### src/rtl/xm_inst_encoder.sv
// X-Makina instruction encoder: turns field-level requests into 16-bit instruction words
// and queues them in a first-word fall-through FIFO for the fetch path.
module xm_inst_encoder #(
    parameter int unsigned WORD  = 16,
    parameter int unsigned DEPTH = 4
) (
    input  logic                     clk_i,
    input  logic                     arst_i,
    input  logic                     reqValid_i,
    output logic                     reqReady_o,
    input  logic [2:0]               reqKind_i,
    input  logic [3:0]               aluOp_i,
    input  logic                     constSel_i,
    input  logic                     byteOp_i,
    input  logic [2:0]               regAdrA_i,
    input  logic [2:0]               regAdrB_i,
    input  logic [2:0]               cond_i,
    input  logic [WORD-1:0]          value_i,
    output logic [WORD-1:0]          inst_o,
    output logic                     instValid_o,
    input  logic                     instReady_i,
    output logic                     err_o,
    output logic [$clog2(DEPTH):0]   level_o
);

    localparam int unsigned PTR_W = $clog2(DEPTH);
    localparam int unsigned LVL_W = PTR_W + 1;

    localparam logic [2:0] KIND_ALU = 3'd0;
    localparam logic [2:0] KIND_IMM = 3'd1;
    localparam logic [2:0] KIND_BL  = 3'd2;
    localparam logic [2:0] KIND_CB  = 3'd3;
    localparam logic [2:0] KIND_LDR = 3'd4;
    localparam logic [2:0] KIND_STR = 3'd5;

    typedef enum logic [0:0] {StIdle, StHigh} state_e;

    state_e            state_q, state_d;
    logic [WORD-1:0]   movh_q, movh_d;
    logic              err_q, err_d;

    logic [WORD-1:0]   enc_word;
    logic [WORD-1:0]   enc_movh;
    logic              enc_legal;
    logic              enc_split;

    logic              accept;
    logic              push;
    logic [WORD-1:0]   push_word;
    logic              pop;

    logic [WORD-1:0]   mem_q [DEPTH];
    logic [PTR_W-1:0]  wr_ptr_q, wr_ptr_d;
    logic [PTR_W-1:0]  rd_ptr_q, rd_ptr_d;
    logic [LVL_W-1:0]  level_q, level_d;

    // Field packing and legality; branch/memory offsets must be the sign extension
    // of the encoded field width.
    always_comb begin
        enc_word  = '0;
        enc_movh  = '0;
        enc_legal = 1'b0;
        enc_split = 1'b0;
        case (reqKind_i)
            KIND_ALU: begin
                enc_word  = {4'b0100, aluOp_i, constSel_i, byteOp_i, regAdrB_i, regAdrA_i};
                enc_legal = 1'b1;
            end
            KIND_IMM: begin
                enc_legal = 1'b1;
                enc_movh  = {3'b011, 2'b11, value_i[15:8], regAdrA_i};
                if (value_i[15:8] == 8'h00) begin
                    enc_word = {3'b011, 2'b01, value_i[7:0], regAdrA_i};
                end else if (value_i[15:8] == 8'hFF) begin
                    enc_word = {3'b011, 2'b10, value_i[7:0], regAdrA_i};
                end else begin
                    enc_word  = {3'b011, 2'b00, value_i[7:0], regAdrA_i};
                    enc_split = 1'b1;
                end
            end
            KIND_BL: begin
                enc_word  = {3'b000, value_i[13:1]};
                enc_legal = ~value_i[0] && (value_i[15:13] == {3{value_i[13]}});
            end
            KIND_CB: begin
                enc_word  = {3'b001, cond_i, value_i[10:1]};
                enc_legal = ~value_i[0] && (value_i[15:10] == {6{value_i[10]}});
            end
            KIND_LDR: begin
                enc_word  = {2'b10, value_i[6:0], byteOp_i, regAdrB_i, regAdrA_i};
                enc_legal = (value_i[15:6] == {10{value_i[6]}});
            end
            KIND_STR: begin
                enc_word  = {2'b11, value_i[6:0], byteOp_i, regAdrB_i, regAdrA_i};
                enc_legal = (value_i[15:6] == {10{value_i[6]}});
            end
            default: begin
                enc_legal = 1'b0;
            end
        endcase
    end

    // Two free slots are kept so a split immediate can always land both words.
    assign reqReady_o = ~arst_i && (state_q == StIdle) &&
                        (level_q <= LVL_W'(DEPTH - 2));
    assign accept     = reqValid_i && reqReady_o;

    always_comb begin
        state_d   = state_q;
        movh_d    = movh_q;
        err_d     = 1'b0;
        push      = 1'b0;
        push_word = '0;
        unique case (state_q)
            StIdle: begin
                if (accept) begin
                    if (enc_legal) begin
                        push      = 1'b1;
                        push_word = enc_word;
                        if (enc_split) begin
                            movh_d  = enc_movh;
                            state_d = StHigh;
                        end
                    end else begin
                        err_d = 1'b1;
                    end
                end
            end
            StHigh: begin
                push      = 1'b1;
                push_word = movh_q;
                state_d   = StIdle;
            end
            default: begin
                state_d = StIdle;
            end
        endcase
    end

    always_ff @(posedge clk_i or posedge arst_i) begin
        if (arst_i) begin
            state_q <= StIdle;
            movh_q  <= '0;
            err_q   <= 1'b0;
        end else begin
            state_q <= state_d;
            movh_q  <= movh_d;
            err_q   <= err_d;
        end
    end

    assign instValid_o = (level_q != '0);
    assign pop         = instValid_o && instReady_i;

    always_comb begin
        wr_ptr_d = push ? wr_ptr_q + 1'b1 : wr_ptr_q;
        rd_ptr_d = pop  ? rd_ptr_q + 1'b1 : rd_ptr_q;
        level_d  = level_q;
        case ({push, pop})
            2'b10:   level_d = level_q + 1'b1;
            2'b01:   level_d = level_q - 1'b1;
            default: level_d = level_q;
        endcase
    end

    always_ff @(posedge clk_i or posedge arst_i) begin
        if (arst_i) begin
            wr_ptr_q <= '0;
            rd_ptr_q <= '0;
            level_q  <= '0;
        end else begin
            wr_ptr_q <= wr_ptr_d;
            rd_ptr_q <= rd_ptr_d;
            level_q  <= level_d;
        end
    end

    // Storage needs no reset: the head is masked while the FIFO is empty.
    always_ff @(posedge clk_i) begin
        if (push) begin
            mem_q[wr_ptr_q] <= push_word;
        end
    end

    assign inst_o  = instValid_o ? mem_q[rd_ptr_q] : '0;
    assign err_o   = err_q;
    assign level_o = level_q;

endmodule

### config.mk
export PLATFORM = ihp-sg13g2
export DESIGN_NAME = xm_inst_encoder
export DESIGN_NICKNAME = d
export VERILOG_FILES = /design/src/rtl/xm_inst_encoder.sv
export SDC_FILE = /design/constraint.sdc
export NUM_CORES = 1
export LEC_CHECK = 0
export BUFFER_PORTS_ARGS = -buffer_cell sg13g2_buf_2
export CAP_MARGIN = 10
export CORE_UTILIZATION = 40
export DETAILED_ROUTE_END_ITERATION = 8
export PLACE_DENSITY = 0.61
export SLEW_MARGIN = 30
export SYNTH_ARGS = -nofsm -noshare
export SYNTH_HDL_FRONTEND = slang
export SYNTH_SLANG_ARGS = --single-unit
### constraint.sdc
create_clock -name clk_i -period 1.4 [get_ports clk_i]
set_input_delay 0.28 -clock clk_i [delete_from_list [all_inputs] [get_ports clk_i]]
set_output_delay 0.28 -clock clk_i [all_outputs]
set_load 0.01 [all_outputs]
# Yosys cells after proc, flatten, opt, wreduce, memory -nomap -nowiden
# Memories as Yosys holds them, arrays and structs flattened.
# Index checks and enable logic that the tools add are counted.
# word_totals
reg_bits,25
ramBits,64
inputBits,38
out_inout_bits,22
word_cells,64
memories,1
# mem_list
memory,depth,word_bits,read_ports,rd_clocked_by_memory_dff,write_ports,line_no,rtl
mem_q,4,16,1,0,1,52,logic [WORD-1:0] mem_q [DEPTH];
# classes
n_addsub,4
order_cmp,1
eq_ne,11
mux,25
bitwise,3
reduce_logical,13
# op_table
cell,count
$pmux W16 S6,1
$mux W16,3
$pmux W16 S2,1
$mux W13,2
$mux W15,1
$mux W1,13
$eq A9 B9 Y1,1
$eq A8 B8 Y1 const B,1
$logic_not A8 Y1,1
$eq A3 B2 Y1 const B,2
$eq A3 B3 Y1 const B,2
$logic_and A1 B1 Y1,6
$pmux W3 S2,1
$eq A5 B5 Y1,1
$add A2 B1 Y2 const B,2
$pmux W1 S2,2
$pmux W1 S4,1
$reduce_and A4 Y1,1
$reduce_or A2 Y1,2
$add A3 B1 Y3 const B,1
$eq A3 B1 Y1 const B,1
$le A3 B2 Y1 const B,1
$logic_not A3 Y1,1
$not A1 Y1,3
other kinds (6),6

# Longest topological paths before layout
# Gate-level depths: netlist of the first run.
# depth
ltp_word,8
depth_mapped,10
mapped_depth_nobuf,6

# Least setup slack after synthesis of the first run
# Ideal clock, no wire load.
# synth_timing
path_kind,input to register
start,in value_i[10]
end,mem mem_q[1][15]
setup_ps,122
arrival_time_ps,1297
required_time_ps,1278
slack_ps,-19
stages,9
n_path_buf,3
path_cell_list,or3_1 nor4_2 a221oi_1 o21ai_1 buf_8 a21o_2 buf_8 buf_16 mux2_1
# synth_between
elab_chain_cells,8
word_cells_on_any_way,12
cone_classes,2 x eq/ne; 9 x mux; 1 x reduce/logical
# synth_rtl
element,line_no,rtl
start: declaration,18,"input logic [WORD-1:0] value_i,"
$eq A5 B5 Y1,87,enc_legal = ~value_i[0] && (value_i[15:10] == {6{value_i[10]}});
$logic_and A1 B1 Y1,87,
$pmux W1 S4 (*),64,case (reqKind_i)
$mux W1,117,if (enc_legal) begin
$mux W1,116,if (accept) begin
$pmux W1 S2,114,unique case (state_q)
$mux W1,180,if (push) begin
$mux W1 (not written as such),181,mem_q[wr_ptr_q] <= push_word;
end: declaration,52,
# Mark *: on every way between the ends. The rest lies on a longest branch, timed or not.

# Worst setup path after layout of the first run
# layout_timing
start,reg rd_ptr_q[0]
end,out inst_o[8]
# layout_between
elab_chain_cells,2
# layout_rtl
element,line_no,rtl
start: declaration,54,"logic [PTR_W-1:0] rd_ptr_q, rd_ptr_d;"
start signal: assignment,173,rd_ptr_q <= rd_ptr_d;
$mem_v2 Z4 W16,n/a,
$mux W16,185,assign inst_o = instValid_o ? mem_q[rd_ptr_q] : '0;
end: declaration,19,"output logic [WORD-1:0] inst_o,"
# No other way between the ends.

==> summary.txt, run 1 <==
Global routing
  • Largest net degree at the start of global routing: 17
  • Grt total ovfl: 0
  • Vias in the first global route: 4336
  • Initial antenna violation count: 0
  • Total GRT Usage: 0.07468
  • First-pass GRT wire length: 29130 microns

Yosys
  • Synth Cell Area: 0.009047 sq mm
  • Synth warn: 1
  • Complex-gate fraction of the synthesized area: 0.1540
  • Mapped Avg Cell Area: 19.29 sq um
  • Register area share after synthesis: 0.4603
  • Yosys reg bits: 85
  • Post-Syn Instances: 469
  • Proportion of synthesized area in mux cells: 0.1837
  • Synth cell types: 32
  • XOR/XNOR Fraction of Synth Area: 0.006418
  • Simple-gate share of the synthesized area: 0.1067
  • Largest family of logic cells by synthesized area: multiplexers

Pwr
  • Tot Pwr: 0.009339 W
  • Clock group share of total power: 0.269
  • Switch Pwr: 0.002115 W
  • Switching power share of the total: 0.2265
  • Internal Power: 0.007223 W
  • Sequential Power Share: 0.460
  • Leak Pwr: 744.0 nW
  • Peak supply drop: 14690 uV
  • Cell area power density: 813.5 mW/mm^2
  • Gate power share: 0.272

Run status
  • Status: finished, violations left
  • Failing checks: fanout limit

Timing
  • Clk_skew: 0.009444 ns
  • Tcrit/Tclk final: 0.9901
  • Relative slew slack: 0.9078
  • Final setup fails: 0
  • Hold Slack: 0.1807 ns
  • Max-fanout violation count: 1
  • Max Freq: 0.7214 GHz
  • Slew @ Worst Pin: 0.2311 ns
  • Final min period: 1.386 ns
  • Final max-slew violation count: 0
  • RSZ-0062 raised after global routing: yes
  • Final-report hold violation count: 0

Die
  • # Taps: 0
  • DIE WIDTH: 185.4 microns
  • Total die area: 0.03437 sq mm
  • FP Rows: 39
  • Initial Util: 0.4098
  • Std-Cell Core Area: 0.02208 sq mm
  • Die Span Y: 185.4 microns
  • I/O pin total: 60

Final layout
  • Layout cell share with drive strength beyond 1: 0.1971
  • Synthesis-to-layout area growth: 26.90%
  • Fill cell count: 1222
  • Fin nets: 714
  • ANT cells: 0
  • Final std cells w/o fill: 685
  • Core Util, Final: 0.5200

Routing
  • Metal4 wire len: 290 microns
  • Wire length on Metal3: 8005 microns
  • WL Metal2: 10160 microns
  • Highest Signal Layer: Metal4
  • Drt total wl: 18460 microns
  • DRC errors left: 0
  • Post-DRT Antenna Nets: 0
  • Vias/cell: 5.874
  • 1st-iter DRT viols: 221
  • Drt pass-1 iters: 4
  • Vias: 4024
  • Routed WL per cell: 26.95 microns

Placement
  • HPWL after DPL: 14470 microns
  • DP Cell Count: 643
  • GPL Wtd Cong: 0.4640
  • Number of port buffers: 59

Setup path
  • Crit. End Element: output port
  • CP Max Fanout: 6
  • Worst Path Required: 1.12 ns
  • CP Launch Type: flop
  • Setup CP Type: flop to output port
  • CP arrival: 1.11 ns

Clock network
  • Clock Latency Late Sink: 0.30 ns
  • CTS root buf: buf_8
  • CTS tree: done
  • Clock sinks: 85
  • Deepest clock path buffer count: 2
  • Clk slew on worst S/H paths: 0.03 ns
  • CTS Buf Count: 17
  • H-tree depth: 4

Job
  • Max cap viols: 0

Worst hold path
  • HP Class: input pin to flop
==> power groups by stage <==
stage | clock (W) | combinational [W] | sequential, W
6_report | 0.00251 | 0.00254 | 0.00429
5_1_grt | 0.00264 | 0.00276 | 0.00434
4_1_cts | 0.00255 | 0.00247 | 0.00430
3_5_place_dp | 0 | 0.00240 | 0.00431
3_3_place_gp | 0 | 0.00238 | 0.00430
2_1_floorplan | 0 | 0.00168 | 0.00417
==> worst paths after layout <==
path | from | to | slack [ns] | cells past startpoint
max | rd_ptr_q[0] | inst_o[8] | 0.01 | 4
min | regAdrA_i[0] | movh_q[0] | 0.18 | 2
max reg2reg | level_o[0] | mem_q[3][12] | 0.08 | 8
min reg2reg | movh_q[13] | movh_q[13] | 0.29 | 1
max in group asynchronous | arst_i | level_o[1] | 0.74 | 3
min in group asynchronous | arst_i | level_o[0] | 0.36 | 2
==> per-layer routing <==
| metal | up-vias | track usage |
|---|---|---|
| Metal1 | 2129 | - |
| Metal5 | - | 0 |
| Metal2 | 1832 | 0.1862 |
| Metal4 | 0 | 0 |
| Metal3 | 63 | 0.1193 |
==> kinds of logic after synthesis <==
family / Yosys count
compound gates: 112
xor+xnor: 4
buf+inv: 86
flops: 85
mux: 74
other cells: 1
simple gates: 107
==> critical path: stages, from the launching register on <==
cell	delay, ns
dfrbpq_2	0.26
buf_8	0.13
mux4_1	0.25
and2_1	0.09
buf_2	0.08
==> cells in the final DEF (no fill, tap or decap), drive strengths merged <==
master,netlist,final
and3,3,3
or3,4,4
nor4,3,3
a221oi,33,33
xnor2,4,4
mux4,16,16
nand3,4,4
nand4,1,1
nor3,7,7
nand2b,1,1
buf,46,188
a21o,45,45
nor2b,3,3
inv,40,51
a21oi,6,6
o21ai,11,11
dfrbpq,85,85
mux2,58,58
tiehi,1,64
and2,35,35
a22oi,17,17
nor2,23,23
or2,5,5
nand2,18,18
==> cells in the mapped netlist, drive strengths merged <==
library cell	instances	area [sq um]
dfrbpq	85	4164
mux2	58	1052
buf	46	577.0
a21o	45	575.2
inv	40	219.5
and2	35	317.5
a221oi	33	479.0
nor2	23	166.9
nand2	18	130.6
a22oi	17	184.4
mux4	16	609.6
o21ai	11	99.79
nor3	7	78.02
a21oi	6	54.43
or2	5	45.36
nand3	4	36.29
or3	4	50.80
xnor2	4	58.06
and3	3	38.10
nor2b	3	27.22
nor4	3	54.43
nand2b	1	9.072
nand4	1	10.89
tiehi	1	7.258
==> stage by stage <==
stage	setup WS (ns)	TNS, ns	cell area [sq um]
final	0.01380	0	11480
after global placement	-0.2320	-13.17	10450
after CTS	-0.06604	-0.2416	11340
after detailed placement	-0.2666	-15.36	10450
after floorplan	-0.01260	-0.2102	9504
after global routing	-0.1028	-1.308	11480
==> sequential cells by signal, indices dropped and copies added (netlist names) <==
register and count:
mem_q 64, movh_q 12, rd_ptr_q 2, state_q 1, err_o 1, level_o 3, wr_ptr_q 2
==> area by class of cell <==
type,count,area (sq um),share of cell area
Tie cell,64,464.5,0.04046
Multi-Input combinational cell,297,4106,0.3577
Clock inverter,11,59.88,0.005216
Sequential cell,85,4173,0.3635
Clock buffer,17,749.3,0.06528
Timing Repair Buffer,171,1707,0.1487
Inverter,40,219.5,0.01912
==> timing repair <==
action                     in CTS  in global routing
hold buffers                    0                  0
resized for setup              12                 17
setup endpoints to repair      17                 91
pin swaps                      12                 15
setup buffers                   3                 11
Power figures use the tool's default switching activity.
==> run 2, diff against run 1 <==
--- a/config.mk
+++ b/config.mk
@@ -5,11 +5,13 @@
 export SDC_FILE = /design/constraint.sdc
 export NUM_CORES = 1
 export LEC_CHECK = 0
+export ABC_AREA = 1
 export BUFFER_PORTS_ARGS = -buffer_cell sg13g2_buf_2
 export CAP_MARGIN = 10
 export CORE_UTILIZATION = 40
 export DETAILED_ROUTE_END_ITERATION = 8
-export PLACE_DENSITY = 0.61
+export PLACE_DENSITY = 0.62
+export SETUP_SLACK_MARGIN = 0.2
 export SLEW_MARGIN = 30
 export SYNTH_ARGS = -nofsm -noshare
 export SYNTH_HDL_FRONTEND = slang
==> summary.txt, run 2 <==
Die
  • Total die area: 0.03163 sq mm
  • Die Span Y: 177.8 microns
  • FP Rows: 37
  • Initial Util: 0.4093
  • Std-Cell Core Area: 0.01994 sq mm
  • # Taps: 0
  • I/O pin total: 60
  • DIE WIDTH: 177.8 microns

Placement
  • Number of port buffers: 59
  • GPL Wtd Cong: 0.5421
  • HPWL after DPL: 13580 microns

Yosys
  • Mapped Avg Cell Area: 14.95 sq um
  • Cell with the most instances after synthesis: nand2_1
  • Synth warn: 1
  • Synth area leaders: dfrbpq_1 (51%), o21ai_1 (8.8%), nand2_1 (8.1%)
  • Synth top area share: 0.5103
  • Synth cell types: 26
  • Cell taking the most area after synthesis: dfrbpq_1
  • Synth Cell Area: 0.008161 sq mm
  • Primary FF master, synth: dfrbpq_1
  • Register area share after synthesis: 0.5103
  • Yosys reg bits: 85
  • Post-Syn Instances: 546
  • Post-synth top cells: nand2_1 (91), dfrbpq_1 (85), o21ai_1 (79)

Clock network
  • Clock sinks: 85
  • Clk slew on worst S/H paths: 0.03 ns
  • H-tree depth: 4
  • CTS tree: done
  • Clock Latency Late Sink: 0.30 ns
  • CTS Buf Count: 17
  • Deepest clock path buffer count: 2
  • CTS root buf: buf_8
  • Number of hold buffers added after cts: 0

Global routing
  • Initial antenna violation count: 0
  • First-pass GRT wire length: 29990 microns
  • Total GRT Usage: 0.08368
  • Vias in the first global route: 4688
  • Largest net degree at the start of global routing: 17
  • Grt total ovfl: 0

Timing
  • Slew @ Worst Pin: 0.2325 ns
  • Max-fanout violation count: 1
  • Relative slew slack: 0.9073
  • Final setup fails: 0
  • Final max-slew violation count: 0
  • Clk_skew: 0.004330 ns
  • Tcrit/Tclk final: 0.9815
  • Setup_tns: 0 ns
  • Final min period: 1.374 ns
  • Max Freq: 0.7277 GHz
  • RSZ-0062 raised after global routing: yes
  • Final-report hold violation count: 0

Final layout
  • Most common cell after layout, fill and taps aside: dfrbpq_1
  • Fill cell count: 1003
  • Most frequent cells in the layout: dfrbpq_1 (81), o21ai_1 (79), nand2_1 (73), buf_2 (73), tiehi (64)
  • Largest register FFs: 64
  • Synthesis-to-layout area growth: 53.62%
  • Fin nets: 841
  • Most flops, register: mem_q
  • ANT cells: 0
  • Layout cell share with drive strength beyond 1: 0.3140

Setup path
  • CP Launch Type: flop
  • Worst Path Required: 1.12 ns
  • CP Max Fanout: 7
  • CP arrival: 1.09 ns
  • Worst reg2reg path depth: 16
  • Crit. End Element: output port
  • Setup CP Type: flop to output port

Routing
  • 1st-iter DRT viols: 164
  • DRC errors left: 0
  • Routed WL per cell: 23.84 microns
  • Drt pass-1 iters: 4
  • Vias: 4489
  • Vias/cell: 5.528
  • Post-DRT Antenna Nets: 0
  • Drt total wl: 19360 microns

Pwr
  • Tot Pwr: 0.01001 W
  • Gate power share: 0.324
  • Leak Pwr: 576.3 nW
  • Cell area power density: 798.5 mW/mm^2
  • Clock group share of total power: 0.254
  • Peak supply drop: 10030 uV
  • Internal Power: 0.007490 W
  • Switching power share of the total: 0.2517
  • Sequential Power Share: 0.422
  • Switch Pwr: 0.002520 W

Worst hold path
  • Hold depth: 2
  • HP Class: input pin to flop

Run status
  • Status: finished, violations left
  • Failing checks: fanout limit

Job
  • Max cap viols: 0
## run 2: cell types whose count changed in the layout (fill, tap and decap cells not counted), sizes merged, moves of 35 or more
cell	change
nand2	+79
o21ai	+68
a21oi	+56
mux2	-54
a21o	-45
buf	+35
## run 2: cells by family after synthesis
family / synth area share
flops: 0.5103
other cells: 0.0008894
mux: 0.008894
compound gates: 0.1884
simple gates: 0.1917
xor+xnor: 0.01067
buf+inv: 0.08916
## run 2: power groups by stage
stage	Clock, W	Sequential (W)	Combinational [W]
final	0.00254	0.00422	0.00325
after global routing	0.00266	0.00426	0.00353
after CTS	0.00257	0.00421	0.00285
after detailed placement	0	0.00424	0.00206
after global placement	0	0.00422	0.00204
after floorplan	0	0.00418	0.00123
## run 2: what timing repair did
action | in CTS | in global routing
cloned | 0 | 0
pin swaps | 59 | 37
setup buffers | 33 | 3
endpoints found under the setup margin | 97 | 100
gates resized for setup | 140 | 56
## run 2: final timing paths
check,from,endpoint,slack [ns]
worst max-delay path,rd_ptr_q[0],inst_o[4],0.03
worst min-delay path,regAdrA_i[2],movh_q[2],0.19
worst max register to register,level_o[0],level_o[2],0.04
worst min register to register,mem_q[0][0],mem_q[0][0],0.29
max in group asynchronous,arst_i,movh_q[10],0.83
min in group asynchronous,arst_i,level_o[0],0.35
## run 2: through the flow
step                      instance area (sq um)  cells  hold slack, ns  worst slack [ns]  utilization
after global placement                     9898    748          0.2748           -0.1433       0.4964
after floorplan                            8720    609          0.2630         -0.003675            -
after global routing                      12540    812          0.1721          -0.07581       0.6288
final                                     12540    812          0.1939           0.02586       0.6288
after detailed placement                   9898    748          0.2795           -0.1742       0.4964
after CTS                                 12130    809          0.1807           0.07315       0.6083
## run 2: layout make-up
type	count	area (sq um)	area share
tie	64	464.5	0.03705
clock buffer	17	749.3	0.05977
clock inverter	11	59.88	0.004776
multi-input combinational	370	3607	0.2877
inverter	59	355.6	0.02836
sequential	85	4171	0.3327
timing repair buffer	206	3130	0.2496
## run 2: layer usage
metal / global-route usage / vias up / routed length, microns / part of all wire
Metal1: - / 2335 / - / -
Metal4: 0.002284 / 0 / 574 / 0.030
Metal5: 0 / - / 0 / 0
Metal2: 0.2065 / 2061 / 10480 / 0.54
Metal3: 0.1336 / 93 / 8308 / 0.43
## run 2: critical path, cell delays in order, from the launching register on
cell	delay [ns]
dfrbpq_2	0.21
inv_4	0.05
buf_16	0.09
buf_16	0.08
buf_16	0.07
o21ai_1	0.11
a21oi_1	0.09
buf_2	0.09
